===== src/rtl/wb_reg_file.sv =====
// wb_reg_file: integer register file at the consumer end of the writeback path.
//
// Commits the writeback word to the register array, serves two decode-stage read
// ports with same-cycle write-through bypass, and keeps a one-bit-per-register
// scoreboard for long-latency producers so decode can stall on a dependent read.
//
// Ports
//   clk, reset                 clock and asynchronous active-high reset
//   io_wb_en/addr/wd           writeback commit (x0 writes dropped)
//   io_rsN_en/addr             read port N enable (stall qualifier) and address
//   io_rsN_data/busy           read port N data (bypassed) and busy flag
//   io_sb_set/addr             mark destination of an issuing long-latency op busy
//   io_stall                   an enabled source is waiting on a producer
//   io_busy_vec                raw scoreboard state, bit i = register i busy
module wb_reg_file #(
    parameter int unsigned XLEN  = 32,
    parameter int unsigned NREGS = 32,
    parameter int unsigned AW    = 5
) (
    input  logic             clk,
    input  logic             reset,
    input  logic             io_wb_en,
    input  logic [AW-1:0]    io_wb_addr,
    input  logic [XLEN-1:0]  io_wb_wd,
    input  logic             io_rs1_en,
    input  logic [AW-1:0]    io_rs1_addr,
    output logic [XLEN-1:0]  io_rs1_data,
    output logic             io_rs1_busy,
    input  logic             io_rs2_en,
    input  logic [AW-1:0]    io_rs2_addr,
    output logic [XLEN-1:0]  io_rs2_data,
    output logic             io_rs2_busy,
    input  logic             io_sb_set,
    input  logic [AW-1:0]    io_sb_addr,
    output logic             io_stall,
    output logic [NREGS-1:0] io_busy_vec
);

    logic [XLEN-1:0]  regs_q [NREGS];
    logic [NREGS-1:0] sb_q;
    logic [NREGS-1:0] sb_d;
    logic             rs1_hit;
    logic             rs2_hit;

    // Register array; entry 0 is never written and never read out.
    always_ff @(posedge clk or posedge reset) begin
        if (reset) begin
            for (int i = 0; i < int'(NREGS); i++) begin
                regs_q[i] <= '0;
            end
        end else if (io_wb_en && (io_wb_addr != '0)) begin
            regs_q[io_wb_addr] <= io_wb_wd;
        end
    end

    // Scoreboard next state: a set in the same cycle as a clearing writeback wins,
    // because the set belongs to a newer producer of the same register.
    always_comb begin
        sb_d = sb_q;
        for (int i = 1; i < int'(NREGS); i++) begin
            if (io_sb_set && (io_sb_addr == AW'(i))) begin
                sb_d[i] = 1'b1;
            end else if (io_wb_en && (io_wb_addr == AW'(i))) begin
                sb_d[i] = 1'b0;
            end
        end
        sb_d[0] = 1'b0;
    end

    always_ff @(posedge clk or posedge reset) begin
        if (reset) begin
            sb_q <= '0;
        end else begin
            sb_q <= sb_d;
        end
    end

    // A source being written this cycle is served by the bypass, so its
    // clearing writeback also hides the busy bit in the same cycle.
    assign rs1_hit = io_wb_en && (io_wb_addr == io_rs1_addr);
    assign rs2_hit = io_wb_en && (io_wb_addr == io_rs2_addr);

    assign io_rs1_data = (io_rs1_addr == '0) ? '0 :
                         rs1_hit             ? io_wb_wd : regs_q[io_rs1_addr];
    assign io_rs2_data = (io_rs2_addr == '0) ? '0 :
                         rs2_hit             ? io_wb_wd : regs_q[io_rs2_addr];

    assign io_rs1_busy = sb_q[io_rs1_addr] && !rs1_hit;
    assign io_rs2_busy = sb_q[io_rs2_addr] && !rs2_hit;

    assign io_stall    = (io_rs1_en && io_rs1_busy) || (io_rs2_en && io_rs2_busy);
    assign io_busy_vec = sb_q;

endmodule

===== config.mk =====
export PLATFORM = asap7
export DESIGN_NAME = wb_reg_file
export DESIGN_NICKNAME = d
export VERILOG_FILES = /design/src/rtl/wb_reg_file.sv
export SDC_FILE = /design/constraint.sdc
export NUM_CORES = 2
export LEC_CHECK = 0
export BUFFER_PORTS_ARGS = -buffer_cell BUFx2_ASAP7_75t_R
export CELL_PAD_IN_SITES_DETAIL_PLACEMENT = 0
export CELL_PAD_IN_SITES_GLOBAL_PLACEMENT = 1
export CORE_UTILIZATION = 30
export CORNER = BC
export DETAILED_ROUTE_END_ITERATION = 10
export PLACE_DENSITY = 0.51
export RECOVER_POWER = 50
export SYNTH_ARGS = -nofsm -noshare
export SYNTH_HDL_FRONTEND = slang
export SYNTH_SLANG_ARGS = --single-unit

===== constraint.sdc =====
# times in ps, capacitances in fF
create_clock -name clk -period 2440 [get_ports clk]
set_clock_uncertainty 15 [all_clocks]
set_input_delay 244 -clock clk [delete_from_list [all_inputs] [get_ports clk]]
set_output_delay 244 -clock clk [all_outputs]
set_load 5 [all_outputs]

---- After elaboration in Yosys (flattened, before gate mapping) ----
Cells that the tools add are included.
word-level totals
  output and inout bits ................... 99
  flip-flop bits (word level) ............. 1055
  bits of input ports ..................... 58
operators by class
  reduce and logical (&&, ||, !) cells .... 107
  mux-type cells .......................... 79
  magnitude comparators ................... 6
  bitwise logic cells ..................... 3
  equal/unequal tests ..................... 64
operators with widths
  operator            count
  $bwmux 1024         1
  $bmux 32 s5         2
  $mux 32             9
  $demux 32 s5        1
  $eq 5x5->1 const B  32
  $eq 5x4->1 const B  16
  $logic_and 1x1->1   70
  $mux 1              64
  $reduce_bool 2->1   31
  $eq 5x3->1 const B  8
  $eq 5x2->1 const B  4
  $ge 6x6->1 const B  3
  $not 5->6           3
  $lt 5x6->1 const B  2
  $bmux 1 s5          2
  $eq 5x1->1 const B  2
  $eq 5x5->1          2
  $logic_not 5->1     2
  $lt 6x1->1 const B  1
  $reduce_bool 5->1   1
  $logic_not 1->1     2
  $logic_or 1x1->1    1

---- Logic depth before layout (Yosys ltp) ----
  depth after elaboration ................. 6
  mapped depth ............................ 10
  depth with buffers taken out ............ 6

---- Worst setup path before layout ----
No wires, ideal clock.
  kind .................................... input -> output
  from .................................... input io_rs2_addr[2]
  to ...................................... output io_rs2_data[14]
  data arrival time ....................... 425.6 ps
  data required time ...................... 2181.0 ps
  stages on the path ...................... 9
  setup slack ............................. 1755.4 ps
  buffers on the path ..................... 3
  cells stage by stage .................... BUFx2 INVx1 AND2x2 BUFx2 BUFx2 AOI221x1 AO21x1 AO21x1 AO32x1
between the ends
  cells in the longest elaborated chain, start to end .. 6
  elaborated cells between the ends (all ways) .. 9
  classes of those cells .................. eq/ne (1); mux (5); bitwise (1); reduce/logical (2)
ends and longest elaborated chain
  element                                      RTL line  text
  from (decl)                                  30        input logic [AW-1:0] io_rs2_addr,
  $not 5->6 (not written as such)              86        rs2_hit ? io_wb_wd : regs_q[io_rs2_addr];
  $bmux 32 s5                                  86
  $mux 32 (not written as such) (2 in series)  86
  $mux 32                                      86
  $mux 32 (*)                                  85        assign io_rs2_data = (io_rs2_addr == '0) ? '0 :
  to (decl)                                    31        output logic [XLEN-1:0] io_rs2_data,
Every way passes the cells marked *; elsewhere a longest branch is shown, timed or not. The select of a mux whose other input is x is not followed.

---- Final worst setup path ----
  from .................................... input io_rs1_addr[0]
  to ...................................... output io_rs1_data[20]
between the ends
  cells in the longest elaborated chain, start to end .. 6
  elaborated cells between the ends (all ways) .. 9
  classes of those cells .................. eq/ne (1); mux (5); bitwise (1); reduce/logical (2)
ends and longest elaborated chain
  element                                      RTL line  text
  from (decl)                                  26        input logic [AW-1:0] io_rs1_addr,
  $not 5->6 (not written as such)              84        rs1_hit ? io_wb_wd : regs_q[io_rs1_addr];
  $bmux 32 s5                                  84
  $mux 32 (not written as such) (2 in series)  84
  $mux 32                                      84
  $mux 32 (*)                                  83        assign io_rs1_data = (io_rs1_addr == '0) ? '0 :
  to (decl)                                    27        output logic [XLEN-1:0] io_rs1_data,
Marked as above.

==> flow_summary.toml <==
[outcome]
status = "finished, violations left"
violations = "capacitance limit, slew limit"

[cts]
cts_tree = "done"
cts_buffers = 61
cts_setup_buffers = 0
cts_sinks = 1023
clockBufferDepth = 3
post_cts_resized = 0
cts_max_level = 2
clk_pin_slew_worst_paths_ps = 15
insertion_delay_ps = 84
hold_buffers = 0
root_buffer = "BUFx16f"

[logic_synthesis]
synth_common_cells = "1364 x NAND2x1, 1162 x OA21x2, 1023 x DFFASRHQNx1, 798 x OA211x2, 678 x BUFx2"
netlist_area_um2 = 968
yosysSeqAreaShare_pct = 40.0
yosys.area.top_type = "DFFASRHQNx1"
ys_seq_elements = 1023
synth_cells = 7311
synth_most_common_cell = "NAND2x1"
synthArstFlopShare_pct = 100
yosysUniqueCellTypes = 40
synth_top_area_share_pct = 40.0
yosys_most_used_dff = "DFFASRHQNx1"
avgSynthCellArea_um2 = 0.132
yosys-top-cells-area = "DFFASRHQNx1 40%, NAND2x1 12%, OA21x2 12%"
ys_warn_count = 1

[sta]
rsz0062_at_grt = "no"
finalSetupViolCount = 0
period_share_pct = 41.7
min_period_ps = 1018
slew-limit-headroom_pct = -37.9
fmax_ghz = 0.983
worstMarginPinSlew_ps = 441
holdWs_ps = 33.4
fin_setup_tns_ps = 0
hold_viol = 0
slew_violations = 556

[placed_design]
gp_congestion = 0.587
hpwlAfterDp_um = 24300
port_buffers = 155

[final_layout]
layout-drive-gt1-share_pct = 34.8
diodes = 0
syn2layout_area_growth_pct = 6.53
nets = 7974
nFillCells = 15300

[worst_setup_path]
endpoint_kind = "primary output"
cp_max_fo = 60
worstSetupPathType = "input port to primary output"
crit_path_start_kind = "input port"
cp_data_required_time_ps = 2181
crit_arrival_ps = 759

[floorplan]
io_pins = 157
die_h_um = 58.8
dieArea_mm2 = 0.00346
die_w_um = 58.8
coreArea_mm2 = 0.00322
start_util_pct = 30.1
rows = 210

[route]
num_vias = 81800
initialDrtViolationCount = 2140
first_pass_iters = 5
viasPerCell = 9.52
ant_nets = 0
wire_per_inst_um = 4.85
wirelength_um = 41700
drc = 0

[global_routing]
grt_pass1_vias = 64100
track_usage_pct = 13.8
grt_overflow_total = 0
grt_max_degree = 124
grt_pass1_wl_um = 54400

[power_and_ir_drop]
p_leak_nw = 545
vdd_drop_max_uv = 1150
power.density_mw_per_mm2 = 2180
finalPower_mw = 2.25

[min_path]
min_path_type = "flop to flop"

[job]
maxCapViolCount = 4
## stage by stage
step | cells | setup WS, ps | area, um^2 | utilization [%]
after floorplan | 8333 | 200 | 1010 | -
after global placement | 8478 | 1499 | 998 | 31.0
after detailed placement | 8478 | 1498 | 998 | 31.0
after CTS | 8589 | 1497 | 1030 | 32.0
after global routing | 8596 | 1440 | 1030 | 32.1
final | 8596 | 1422 | 1030 | 32.1
## sequential cells by signal, indices dropped and copies added, names as in the netlist
signal / flops
io_busy_vec: 31
regs_q: 992
## critical path: stages
cell and delay, ps:
BUFx8 25, BUFx3 37, BUFx3 62, BUFx3 68
OA211x2 42, OA21x2 18, OR3x1 20, OA211x2 27
OA31x2 23, BUFx2 24
## metal layers
| metal | routed length [um] | vias up | global-route usage (%) |
|---|---|---|---|
| M2 | 16300 | 49900 | 32.8 |
| M6 | 1 | 0 | 0 |
| M5 | 677 | 4 | 1.55 |
| M3 | 20200 | 6058 | 28.2 |
| M4 | 4510 | 416 | 4.70 |
| M1 | - | 25500 | - |
| M7 | 0 | - | 0 |
## layout make-up
class	instances	area [um^2]	share of cell area, %
Clock buffer	93	31.5	3.06
Clock inverter	18	1.76	0.171
Inverter	529	23.3	2.26
Multi-Input combinational cell	4976	498	48.3
Sequential cell	1023	388	37.6
Tap cell	632	18.4	1.79
Tie cell	1024	44.8	4.34
Timing Repair Buffer	301	26.1	2.53
## kinds of logic after synthesis
logic type | share of synthesized area (%)
xor+xnor | 0.0663
simple gates | 19.5
buf+inv | 8.60
flops | 40.0
other cells | 0.00903
compound gates | 31.8
## power breakdown
| group | internal [mW] | switching [mW] | leakage (nW) |
|---|---|---|---|
| Sequential | 0.763 | 0.114 | 125 |
| Clock | 0.389 | 0.258 | 33.2 |
| Combinational | 0.380 | 0.348 | 387 |
| Total | 1.53 | 0.719 | 545 |
## final timing paths
| kind | startpoint | end | slack, ps | cells after the start |
|---|---|---|---|---|
| setup / recovery | io_rs1_addr[0] | io_rs1_data[20] | 1422 | 10 |
| hold / removal | regs_q[963]$_DFFE_PP0P_ | regs_q[963]$_DFFE_PP0P_ | 33 | 2 |
| setup reg to reg | io_busy_vec[19]$_DFFE_PP0P_ | io_busy_vec[19]$_DFFE_PP0P_ | 2316 | 2 |
| hold reg to reg | regs_q[963]$_DFFE_PP0P_ | regs_q[963]$_DFFE_PP0P_ | 33 | 2 |
| max in group asynchronous | reset | regs_q[138]$_DFFE_PP0P_ | 1667 | 4 |
| min in group asynchronous | reset | regs_q[252]$_DFFE_PP0P_ | 241 | 2 |
## placed cells by master, fill, tap and decap left out, types with 4 or more instances in the layout
master	instances
AND4x1	4
AOI22x1	50
OA31x2	33
AO33x2	10
BUFx3	103
AO21x1	537
NAND2x1	1355
TIEHIx1	1023
AOI221x1	13
AND2x2	202
BUFx2	189
OA21x2	1162
OR3x1	311
NOR2x1	36
AND3x1	77
AOI211x1	25
BUFx8	12
OA222x2	5
AO32x1	57
AO22x1	7
BUFx16f	11
BUFx24	58
AO221x1	42
BUFx6f	12
NAND2x2	9
OAI21x1	46
OA33x2	33
INVx1	521
INVx3	14
INVx2	4
DFFASRHQNx1	1023
BUFx12	9
OA211x2	798
OR2x2	85
OR4x1	59
Note: power is estimated with default switching activity, not from simulation.
